**config.mk**
```make
export PLATFORM = asap7
export DESIGN_NAME = rf_write_arbiter
export DESIGN_NICKNAME = d
export VERILOG_FILES = /design/src/rtl/rf_write_arbiter.sv
export SDC_FILE = /design/constraint.sdc
export NUM_CORES = 1
export LEC_CHECK = 0
export ABC_AREA = 1
export BUFFER_PORTS_ARGS = -buffer_cell BUFx4_ASAP7_75t_R
export CORE_ASPECT_RATIO = 0.75
export CORE_UTILIZATION = 45
export CORNER = BC
export DETAILED_ROUTE_END_ITERATION = 12
export PLACE_DENSITY = 0.82
export SYNTH_ARGS = -nofsm -noshare
export SYNTH_HDL_FRONTEND = slang
export SYNTH_SLANG_ARGS = --single-unit
export TNS_END_PERCENT = 50
```
**constraint.sdc**
```tcl
# times in ps, capacitances in fF
create_clock -name gclk -period 220 [get_ports gclk]
set_input_delay 44 -clock gclk [delete_from_list [all_inputs] [get_ports gclk]]
set_output_delay 44 -clock gclk [all_outputs]
set_load 2 [all_outputs]
```
**src/rtl/rf_write_arbiter.sv**
```systemverilog
// rf_write_arbiter: shares the single RegFile write port between two writeback sources.
// Source A is the ALU and source B is the load/store unit. Conflicts are resolved round-robin.
// The RegFile write controls are registered, so a write lands one cycle after it is accepted.
// Optional feature macro: RF_WRITE_BYPASS_EN. When it is defined, the registered write is
// forwarded to read ports A/B so the core does not see the one-cycle write latency.
//
// Handshake (both sources): a transfer happens when x_valid & x_ready are both high in the
// same cycle. x_ready is combinational and depends on x_valid. Until ready is seen, the source
// holds valid, addr and data stable. A source may drop valid before ready to withdraw its
// request, in which case no write happens. At most one transfer occurs per cycle.
module rf_write_arbiter #(
  parameter int WORD_WIDTH        = 16,
  parameter int REG_ADDR_WIDTH    = 3,
  parameter int ZERO_REG_WRITABLE = 0,
  parameter int CNT_WIDTH         = 8
) (
  input  logic                      gclk,
  input  logic                      PowerOn,
  input  logic                      hold,
  input  logic                      a_valid,
  output logic                      a_ready,
  input  logic [REG_ADDR_WIDTH-1:0] a_addr,
  input  logic [WORD_WIDTH-1:0]     a_data,
  input  logic                      b_valid,
  output logic                      b_ready,
  input  logic [REG_ADDR_WIDTH-1:0] b_addr,
  input  logic [WORD_WIDTH-1:0]     b_data,
  output logic                      rf_we,
  output logic [REG_ADDR_WIDTH-1:0] rf_waddr,
  output logic [WORD_WIDTH-1:0]     rf_wdata,
  input  logic [REG_ADDR_WIDTH-1:0] rd_addr_a,
  input  logic [REG_ADDR_WIDTH-1:0] rd_addr_b,
  input  logic [WORD_WIDTH-1:0]     rf_rdata_a,
  input  logic [WORD_WIDTH-1:0]     rf_rdata_b,
  output logic [WORD_WIDTH-1:0]     rdata_a,
  output logic [WORD_WIDTH-1:0]     rdata_b,
  output logic [CNT_WIDTH-1:0]      conflicts
);

  // last_grant encoding: 0 = A was granted last, 1 = B was granted last
  localparam logic GRANT_A = 1'b0;
  localparam logic GRANT_B = 1'b1;

  logic                      last_grant_q, last_grant_d;
  logic                      rf_we_q, rf_we_d;
  logic [REG_ADDR_WIDTH-1:0] rf_waddr_q, rf_waddr_d;
  logic [WORD_WIDTH-1:0]     rf_wdata_q, rf_wdata_d;
  logic [CNT_WIDTH-1:0]      conflicts_q, conflicts_d;

  logic                      grant_a, grant_b;
  logic                      both_valid;
  logic [REG_ADDR_WIDTH-1:0] sel_addr;
  logic [WORD_WIDTH-1:0]     sel_data;
  logic                      sel_we;

  assign both_valid = a_valid & b_valid;

  // Grant: hold and reset block both sources. A single requester always wins. On a
  // conflict, the source that was not granted last wins.
  always_comb begin
    grant_a = 1'b0;
    grant_b = 1'b0;
    if (!PowerOn && !hold) begin
      if (both_valid) begin
        grant_a = (last_grant_q == GRANT_B);
        grant_b = (last_grant_q == GRANT_A);
      end else begin
        grant_a = a_valid;
        grant_b = b_valid;
      end
    end
  end

  assign a_ready = grant_a;
  assign b_ready = grant_b;

  // Select the winning write. A write to R0 is accepted but becomes a no-op unless R0 is writable.
  always_comb begin
    sel_addr = grant_b ? b_addr : a_addr;
    sel_data = grant_b ? b_data : a_data;
    sel_we   = (ZERO_REG_WRITABLE != 0) || (sel_addr != '0);
  end

  // Next-state logic for the write registers, the round-robin pointer and the conflict counter
  always_comb begin
    rf_we_d      = 1'b0;
    rf_waddr_d   = rf_waddr_q;
    rf_wdata_d   = rf_wdata_q;
    last_grant_d = last_grant_q;
    conflicts_d  = conflicts_q;
    if (grant_a || grant_b) begin
      rf_we_d      = sel_we;
      rf_waddr_d   = sel_addr;
      rf_wdata_d   = sel_data;
      last_grant_d = grant_b ? GRANT_B : GRANT_A;
    end
    if (!hold && both_valid && (conflicts_q != '1)) begin
      conflicts_d = conflicts_q + 1'b1;
    end
  end

  // State registers. Reset drops any write that is registered but not yet committed.
  always_ff @(posedge gclk) begin
    if (PowerOn) begin
      rf_we_q      <= 1'b0;
      rf_waddr_q   <= '0;
      rf_wdata_q   <= '0;
      last_grant_q <= GRANT_B;
      conflicts_q  <= '0;
    end else begin
      rf_we_q      <= rf_we_d;
      rf_waddr_q   <= rf_waddr_d;
      rf_wdata_q   <= rf_wdata_d;
      last_grant_q <= last_grant_d;
      conflicts_q  <= conflicts_d;
    end
  end

  assign rf_we     = rf_we_q;
  assign rf_waddr  = rf_waddr_q;
  assign rf_wdata  = rf_wdata_q;
  assign conflicts = conflicts_q;

`ifdef RF_WRITE_BYPASS_EN
  // Forward the in-flight write to readers of the same register. A write to R0 never
  // matches here when R0 is not writable, because rf_we stays 0 for it.
  always_comb begin
    rdata_a = (rf_we_q && (rf_waddr_q == rd_addr_a)) ? rf_wdata_q : rf_rdata_a;
    rdata_b = (rf_we_q && (rf_waddr_q == rd_addr_b)) ? rf_wdata_q : rf_rdata_b;
  end
`else
  // Pure pass-through. The core stalls one cycle on a read-after-write hazard.
  always_comb begin
    rdata_a = rf_rdata_a;
    rdata_b = rf_rdata_b;
  end

  // The read addresses only matter for bypassing
  logic unused_rd_addr;
  assign unused_rd_addr = ^{rd_addr_a, rd_addr_b};
`endif

endmodule
```
==> Word-level counts from Yosys, hierarchy flattened <==
Index checks and enable logic that the tools add are counted.
{ "totals": {"register_bits": 29, "output_inout_bits": 62, "inputBits": 81} }
{ "op_classes": {"n_addsub": 1, "eq_ne": 1, "reduce_logical": 8, "muxes": 7, "bitwise": 3} }
{ "ops": {"columns": ["operator", "n"], "rows": [
  ["$mux W16", 1],
  ["$add A8 B1 Y8 const B", 1],
  ["$ne A8 B8 Y1 const B", 1],
  ["$mux W1", 5],
  ["$logic_and A1 B1 Y1", 3],
  ["$mux W3", 1],
  ["$reduce_bool A3 Y1", 1],
  ["$logic_not A1 Y1", 2],
  ["$not A1 Y1", 2],
  ["$reduce_or A2 Y1", 1],
  ["$and A1 B1 Y1", 1],
  ["$logic_or A1 B1 Y1", 1]
]} }

==> Logic depth before layout (Yosys ltp) <==
Gate-level depths: netlist of the first run.
{ "logic_depth": {"depth_word": 6, "mapped_depth": 8, "mapped_depth_nobuf": 7} }

==> Worst setup path after synthesis of the first run <==
OpenSTA, ideal clock, no wires.
{ "synth_path": {"path_type": "input-to-reg", "start": "input PowerOn", "end": "register rf_wdata_q[10], in the netlist rf_wdata[10]", "setup_time_ps": 11.6, "setup_slack_ps": 46.9, "required_time_ps": 208.4, "path_stages": 8, "t_arrival_ps": 161.4, "path_buffers": 2, "cell_sequence": "BUFx4f -> NOR2x2 -> INVx3 -> AOI21x1 -> INVx4 -> BUFx12f -> NAND2x2 -> AOI21x1"} }
{ "synth_via": {"elab_chain_cells": 4, "elab_cells_between_ends": 6, "cone_classes": "mux (3); reduce/logical (3)"} }
{ "synth_lines": {"columns": ["item", "line", "source"], "rows": [
  ["from (decl)", "18", "input logic PowerOn,"],
  ["$logic_not A1 Y1", "63", "if (!PowerOn && !hold) begin"],
  ["$logic_and A1 B1 Y1", "63", null],
  ["$mux W1", "63", null],
  ["$mux W16 or $logic_or A1 B1 Y1 (tied branches)", "80, 91", null],
  ["to (signal assigned)", "113", "rf_wdata_q <= rf_wdata_d;"],
  ["to (decl)", "47", "logic [WORD_WIDTH-1:0] rf_wdata_q, rf_wdata_d;"]
]} }
Several ways; a longest one is shown, not always the timed one.
A chain may end at the register's enable or synchronous reset.

==> Final worst setup path of the first run <==
{ "layout_path": {"start": "register last_grant_q", "end": "output a_ready"} }
{ "layout_via": {"elab_chain_cells": 2} }
{ "layout_lines": {"columns": ["item", "line", "source"], "rows": [
  ["from (decl)", "44", "logic last_grant_q, last_grant_d;"],
  ["from (signal assigned)", "114", "last_grant_q <= last_grant_d;"],
  ["$mux W1", "64", "if (both_valid) begin"],
  ["$mux W1", "63", null],
  ["to (decl)", "21", "output logic a_ready,"]
]} }
Every way passes these cells.

==> results.json, run 1 <==
{
  "core_area_um2": 62.7,
  "synthFlopType": "DFFHQNx1",
  "tightest_slew_ps": 78.8,
  "synth_area_leaders": "DFFHQNx1 29%, OAI21x1 11%, AOI21x1 9.5%",
  "mostFrequentLayoutCells": "72 x BUFx4, 29 x INVx1, 29 x DFFHQNx1",
  "drive_gt1_share_pct": 44.0,
  "final_antenna_net_count": 0,
  "min-delay-start": "a_addr[0]",
  "grt.total_usage_pct": 7.00,
  "slowest_stage": "DFFHQNx1",
  "cts_tree": "done",
  "rows": 25,
  "yosysSeqAreaShare_pct": 28.8,
  "io_buffers": 72,
  "hp-class": "input pin to register",
  "cts_hold_buf": 0,
  "clkSinkCount": 29,
  "grt_overflow": 0,
  "r2r-start": "last_grant_q$_SDFFE_PP1P_",
  "critical-path-top-delay-family": "flip-flops",
  "drt-total-wl_um": 549,
  "critPathRequiredTime_ps": 176,
  "power.density_nw_per_um2": 12300,
  "first_pass_iters": 2,
  "cap_violations": 0,
  "syn_inst": 258,
  "cp-startpoint": "last_grant_q$_SDFFE_PP1P_",
  "insertion_delay_ps": 35,
  "fin_util_pct": 57.3,
  "finalMaxSlewViolations": 0,
  "die_x_um": 11.3,
  "cts_resized": 0,
  "synth_top_cell_by_area": "DFFHQNx1",
  "drt-initial-drc-count": 3,
  "final_common_cell": "BUFx4",
  "place_area_um2": 35.4,
  "dr_wl_m3_um": 213,
  "p_leak_nw": 23.4,
  "grt_max_degree": 24,
  "dp_hpwl_um": 448,
  "path_class": "register to primary output",
  "fmax_ghz": 5.21,
  "finalHoldViolations": 0,
  "htree_levels": 2,
  "ff2ff_setup_slack_ps": 42,
  "max_stage_delay_ps": 47,
  "stdcell_area_um2": 35.9,
  "postCtsSetupRepairBufs": 0,
  "worst_hold_slack_ps": 36.2,
  "avgSynthCellArea_um2": 0.114,
  "die_h_um": 9.00,
  "io_pins": 143,
  "timing.final.crit_period_ps": 192,
  "synth_top_area_share_pct": 28.8,
  "tns_ps": 0,
  "cts_buffers": 5,
  "grt_pass1_wl_um": 890,
  "final_cells": 352,
  "arrival_ps": 148,
  "cts_root_buffer": "BUFx2",
  "ys_ff_latch": 29,
  "post-route-period-util_pct": 87.2,
  "wl_m4_um": 81,
  "crit_chain": "AO21x1 -> OR2x2 -> INVx1 -> BUFx4",
  "vias": 2133,
  "endpoint_kind": "primary output",
  "antennaDiodeCount": 0,
  "rsz0062_at_grt": "false",
  "synth_cell_type_count": 24,
  "vdd_drop_max_uv": 2910,
  "cp_max_fo": 4,
  "gp_congestion": 0.498,
  "die_area_um2": 102,
  "viasPerCell": 6.06,
  "yosysWarningCount": 1,
  "setup_violations": 0,
  "grt_pass1_vias": 2081,
  "nets": 382,
  "cts_buffer_depth": 2,
  "drt-m2-wl_um": 216,
  "slew_headroom_pct": 75.4,
  "area_delta_synth_final_pct": 22.3,
  "status": "completed",
  "skew_ps": 2.42,
  "initial_core_util_pct": 46.9,
  "wl_per_cell_um": 1.56,
  "synth_area_um2": 29.4,
  "crit_buf_inv": 2,
  "drc": 0,
  "syn_nets": 339,
  "dp_cells": 344,
  "async_flop_share_pct": 0,
  "clkTransAtPathRegs_ps": 19,
  "start_kind": "register"
}
## where the power goes
part	switching [mW]	total, mW	internal [mW]
Sequential	0.00335	0.211	0.208
Clock	0.0658	0.114	0.0478
Combinational	0.0573	0.116	0.0591
## Yosys cell counts (4+ instances only)
cell type,number
AND2x2,18
AND3x1,18
AO21x1,4
AOI21x1,24
BUFx2,38
DFFHQNx1,29
INVx1,29
INVx2,10
NAND2x1,17
NAND2x2,10
NOR2x1,14
OAI21x1,28
## kinds of logic after synthesis
group | Yosys count | synth area share (%)
flops | 29 | 28.8
simple gates | 85 | 28.7
buf+inv | 83 | 18.3
xor+xnor | 1 | 0.546
compound gates | 60 | 23.7
## final timing paths
kind	cells past startpoint	to
worst max register to register	5	rf_waddr[1]$_SDFFE_PP0P_
worst min-delay path	5	rf_waddr[0]$_SDFFE_PP0P_
worst min register to register	1	conflicts[1]$_SDFFE_PP0P_
worst max-delay path	4	a_ready
## stage by stage
stage          total power [mW]  setup slack, ps
2_1_floorplan             0.310             46.9
3_3_place_gp              0.335             13.5
3_5_place_dp              0.336             11.7
4_1_cts                   0.445             26.7
5_1_grt                   0.453             22.5
6_report                  0.441             28.2
## final cells by class
class	instances	area, um2
Multi-Input combinational cell	146	15.6
Fill cell	349	26.8
Sequential cell	29	8.46
Clock buffer	8	0.583
Timing Repair Buffer	78	7.87
Inverter	41	2.01
Tap cell	50	1.46
## tightest hold or removal path, delay by kind of cell
family          cells  cell delay (ps)
compound gates      2               11
buf+inv             1               16
simple gates        2               13
## state kept, by name, indices dropped and copies added, names as in the netlist
name and count:
rf_we 1, rf_waddr 3, conflicts 8, rf_wdata 16, last_grant_q 1
## metal layers
layer / global-route usage, % / vias to the layer above / share of wire (%)
M1: - / 860 / -
M4: 3.90 / 82 / 15
M6: 0.394 / 0 / 0.18
M3: 11.9 / 127 / 39
M7: 0 / - / 0
M2: 15.4 / 1048 / 39
M5: 3.17 / 16 / 6.6
No activity file was read; power rests on OpenSTA's default activity.
==> run 2, diff against run 1 <==
Settings changed: SETUP_SLACK_MARGIN set to 30.0.
==> results.json, run 2 (same netlist as run 1, synthesis figures left out) <==
{
  "tns_ps": 0,
  "drc": 0,
  "grt_pass1_vias": 2084,
  "clkTransAtPathRegs_ps": 19,
  "reg2reg_depth": 5,
  "grt.total_usage_pct": 7.00,
  "io_buffers": 72,
  "grt_overflow": 0,
  "cp_max_fo": 4,
  "worst_hold_slack_ps": 36.1,
  "grt_pass1_wl_um": 890,
  "p_switching_mw": 0.126,
  "gp_congestion": 0.498,
  "path_class": "register to primary output",
  "min-delay-start": "a_addr[0]",
  "cap_violations": 0,
  "tightest_slew_ps": 78.7,
  "nets": 382,
  "p_leak_nw": 23.4,
  "final_antenna_net_count": 0,
  "mostFrequentLayoutCells": "72 x BUFx4, 29 x INVx1, 29 x DFFHQNx1",
  "arrival_ps": 147,
  "die_h_um": 9.00,
  "drive_gt1_share_pct": 44.0,
  "skew_ps": 2.42,
  "multiInputGateArea_um2": 15.6,
  "fmax_ghz": 5.23,
  "drt-initial-drc-count": 4,
  "die_x_um": 11.3,
  "initial_core_util_pct": 46.9,
  "setup_violations": 0,
  "cts_tree": "done",
  "start_kind": "register",
  "cp-startpoint": "last_grant_q$_SDFFE_PP1P_",
  "clock_power_share_pct": 25.7,
  "postCtsSetupRepairBufs": 0,
  "rows": 25,
  "io_pins": 143,
  "fin_util_pct": 57.3,
  "r2r-start": "last_grant_q$_SDFFE_PP1P_",
  "cts_buffer_depth": 2,
  "first_pass_iters": 2,
  "pwr-share-seq_pct": 47.9,
  "hp-class": "input pin to register",
  "cts_buffers": 5,
  "status": "completed",
  "ff_latch_area_um2": 8.46,
  "ff2ff_setup_slack_ps": 43,
  "grt_max_degree": 24,
  "intPower_mw": 0.315,
  "switching_share_pct": 28.7,
  "cts_root_buffer": "BUFx2",
  "die_area_um2": 102,
  "rsz0062_at_grt": "true",
  "vdd_drop_max_uv": 2910,
  "vias": 2136,
  "finalHoldViolations": 0,
  "min_path_cells": 5,
  "antennaDiodeCount": 0,
  "insertion_delay_ps": 36,
  "power_frac_comb_pct": 26.4,
  "wl_per_cell_um": 1.56,
  "holdPathEnd": "rf_waddr[0]$_SDFFE_PP0P_",
  "dp_hpwl_um": 448,
  "endpoint_kind": "primary output",
  "post-route-period-util_pct": 86.9,
  "largest_register_ffs": 16,
  "timing.final.crit_period_ps": 191,
  "num-fill-cells": 349,
  "final_common_cell": "BUFx4",
  "core_area_um2": 62.7,
  "reg2reg_to": "rf_waddr[1]$_SDFFE_PP0P_",
  "power.density_nw_per_um2": 12300,
  "critPathRequiredTime_ps": 176,
  "area_delta_synth_final_pct": 22.3,
  "clkSinkCount": 29,
  "drt-total-wl_um": 549,
  "htree_levels": 2,
  "finalMaxSlewViolations": 0,
  "cts_resized": 0,
  "viasPerCell": 6.07,
  "slew_headroom_pct": 75.4
}
run 2: how the worst max path moves through the flow:
stage,endpoint,slack [ps],cells after the start
final,b_ready,29,5
after global routing,b_ready,22,5
after CTS,b_ready,28,5
after detailed placement,rf_we$_SDFF_PP0_,12,7
after global placement,rf_we$_SDFF_PP0_,13,7
after floorplan,rf_wdata[10]$_SDFFE_PP0P_,47,8
run 2: power groups by stage:
stage	Combinational (mW)	Clock (mW)	Sequential (mW)
5_1_grt	0.122	0.120	0.211
3_3_place_gp	0.116	0	0.219
3_5_place_dp	0.117	0	0.219
6_report	0.116	0.113	0.211
4_1_cts	0.117	0.116	0.211
2_1_floorplan	0.0916	0	0.219
run 2: through the flow:
step	instance area [um2]	instances	power [mW]	worst slack [ps]
6_report	35.9	352	0.441	28.7
5_1_grt	35.9	352	0.453	22.3
4_1_cts	35.9	352	0.445	27.6
3_5_place_dp	35.4	344	0.336	11.7
3_3_place_gp	35.4	344	0.335	13.5
2_1_floorplan	29.4	258	0.310	46.9
run 2: area by class of cell:
type                       instances  share of cell area, %
inverter                          41                   5.60
sequential                        29                   23.5
timing repair buffer              78                   21.9
multi-input combinational        146                   43.3
tap                               50                   4.06
clock buffer                       8                   1.62
run 2: metal layers:
layer  track usage (%)  up-vias  routed length (um)
M1                   -      860                   -
M2                15.4     1053                 217
M3                11.9      125                 214
M4                3.90       82                  79
M5                3.17       16                  36
M6               0.394        0                   1
M7                   0        -                   0
run 2: timing repair:
item	in CTS	in global routing
pin swaps	1	0
hold buffers	0	0
endpoints found under the setup margin	2	2
run 2: worst max-delay path: stages (launching register included):
cell,delay (ps)
DFFHQNx1,47
INVx1,12
AOI21x1,10
NAND2x1,14
INVx1,8
BUFx4,20
==> run 3, diff against run 2 <==
Settings changed: CELL_PAD_IN_SITES_DETAIL_PLACEMENT set to 0, CELL_PAD_IN_SITES_GLOBAL_PLACEMENT set to 2, CORE_UTILIZATION 45 to 25, PLACE_DENSITY 0.82 to 0.83, REMOVE_ABC_BUFFERS set to 1.
==> results.json, run 3 (same netlist as run 1, synthesis figures left out) <==
{
  "status": "completed",
  "cts_buffer_depth": 2,
  "clock_power_share_pct": 29.7,
  "final_antenna_net_count": 0,
  "finalHoldViolations": 0,
  "antennaDiodeCount": 0,
  "clkSinkCount": 29,
  "wl_per_cell_um": 2.00,
  "dpl_worst_slack_ps": 34.4,
  "start_kind": "register",
  "p_total_mw": 0.471,
  "arrival_ps": 140,
  "vias": 2202,
  "nets": 385,
  "rsz0062_at_grt": "true",
  "hp-class": "input pin to register",
  "power_frac_comb_pct": 25.3,
  "htree_levels": 2,
  "grt_max_degree": 23,
  "drc": 0,
  "rows": 34,
  "grt_pass1_wl_mm": 1.11,
  "fin_ws_ps": 36.3,
  "worst_hold_slack_ps": 33.2,
  "p_leak_nw": 23.9,
  "crit_buf_inv": 3,
  "crit_chain": "INVx1 -> AOI21x1 -> NAND2x1 -> INVx1 -> BUFx4f",
  "endpoint_kind": "primary output",
  "max_stage_delay_ps": 41,
  "intPower_mw": 0.340,
  "dp_hpwl_um": 581,
  "setup_violations": 0,
  "fin_util_pct": 32.3,
  "post-route-period-util_pct": 83.5,
  "cp_max_fo": 3,
  "drive_gt1_share_pct": 44.4,
  "clkTransAtPathRegs_ps": 14,
  "slowest_stage": "DFFHQNx1",
  "path_class": "register to primary output",
  "pwr-share-seq_pct": 45.0,
  "drt-total-wl_um": 744,
  "die_area_um2": 165,
  "switching_share_pct": 27.7,
  "fmax_ghz": 5.44,
  "critPathRequiredTime_ps": 176,
  "cts_root_buffer": "BUFx4",
  "final_common_cell": "BUFx4",
  "area_delta_synth_final_pct": 25.7,
  "critical-path-top-delay-family": "flip-flops",
  "drt-initial-drc-count": 18,
  "grt_overflow": 0,
  "slew_headroom_pct": 75.6,
  "power.density_nw_per_um2": 12800,
  "io_pins": 143,
  "viasPerCell": 5.92,
  "cap_violations": 0,
  "skew_ps": 1.70,
  "die_h_um": 11.4,
  "grt_pass1_vias": 2167,
  "tightest_slew_ps": 78.1,
  "vdd_drop_max_uv": 2150,
  "grt.total_usage_pct": 5.54,
  "cts_tree": "done",
  "p_switching_mw": 0.131,
  "core_area_um2": 115,
  "io_buffers": 72,
  "finalMaxSlewViolations": 0,
  "insertion_delay_ps": 40,
  "mostFrequentLayoutCells": "75 x BUFx4, 29 x INVx1, 29 x DFFHQNx1",
  "cpMostUsedCell": "INVx1",
  "die_x_um": 14.5,
  "timing.final.crit_period_ps": 184,
  "first_pass_iters": 3,
  "gp_congestion": 0.515,
  "largest_register_ffs": 16,
  "initial_core_util_pct": 25.7,
  "cts_buffers": 5
}
run 3: cell count changes in the layout (fill, tap and decap cells not counted), sizes merged:
cell	delta
BUF	+2
run 3: per-layer routing:
metal	wire [um]	GRT usage, %
M7	0	0
M6	42	3.21
M5	67	2.20
M4	97	3.38
M3	241	7.60
M2	295	12.5
run 3: what timing repair did:
item | CTS | global route
hold buffers | 0 | 0
gates resized for setup | 0 | 2
endpoints found under the hold margin | 0 | 0
setup buffers | 2 | 1
pin swaps | 1 | 3
endpoints found under the setup margin | 2 | 2
run 3: power groups by stage:
stage	Combinational, mW	Sequential, mW	Clock, mW
after floorplan	0.0655	0.219	0
after global placement	0.118	0.219	0
after detailed placement	0.118	0.219	0
after CTS	0.120	0.212	0.144
after global routing	0.125	0.212	0.149
final	0.119	0.212	0.140
run 3: final cells by class:
class / count / area [um2]
Sequential cell: 29 / 8.46
Clock buffer: 7 / 0.700
Tap cell: 68 / 1.98
Inverter: 41 / 2.01
Multi-Input combinational cell: 146 / 15.6
Timing Repair Buffer: 81 / 8.22
Fill cell: 571 / 77.6
run 3: path summary, 6_finish.rpt:
check	slack [ps]	start	endpoint	cells after the start
setup / recovery	36	last_grant_q$_SDFFE_PP1P_	b_ready	5
hold / removal	33	a_addr[0]	rf_waddr[0]$_SDFFE_PP0P_	5
setup reg to reg	44	last_grant_q$_SDFFE_PP1P_	rf_wdata[14]$_SDFFE_PP0P_	8
hold reg to reg	40	conflicts[1]$_SDFFE_PP0P_	conflicts[1]$_SDFFE_PP0P_	1
run 3: stage by stage:
| stage | instance area [um2] | instances | TNS, ps |
|---|---|---|---|
| final | 36.9 | 372 | 0 |
| after detailed placement | 35.9 | 362 | 0 |
| after global placement | 35.9 | 362 | 0 |
| after floorplan | 26.0 | 216 | -758 |
| after global routing | 36.9 | 372 | 0 |
| after CTS | 36.8 | 371 | 0 |
run 3: worst register-to-register path, stage delays in order, from the launching register on:
cell and delay [ps]:
DFFHQNx1 41, INVx1 11, AOI21x1 11, NAND2x1 13, BUFx3 17, BUFx3 22
AND2x2 28, OAI21x1 8, AOI21x1 11
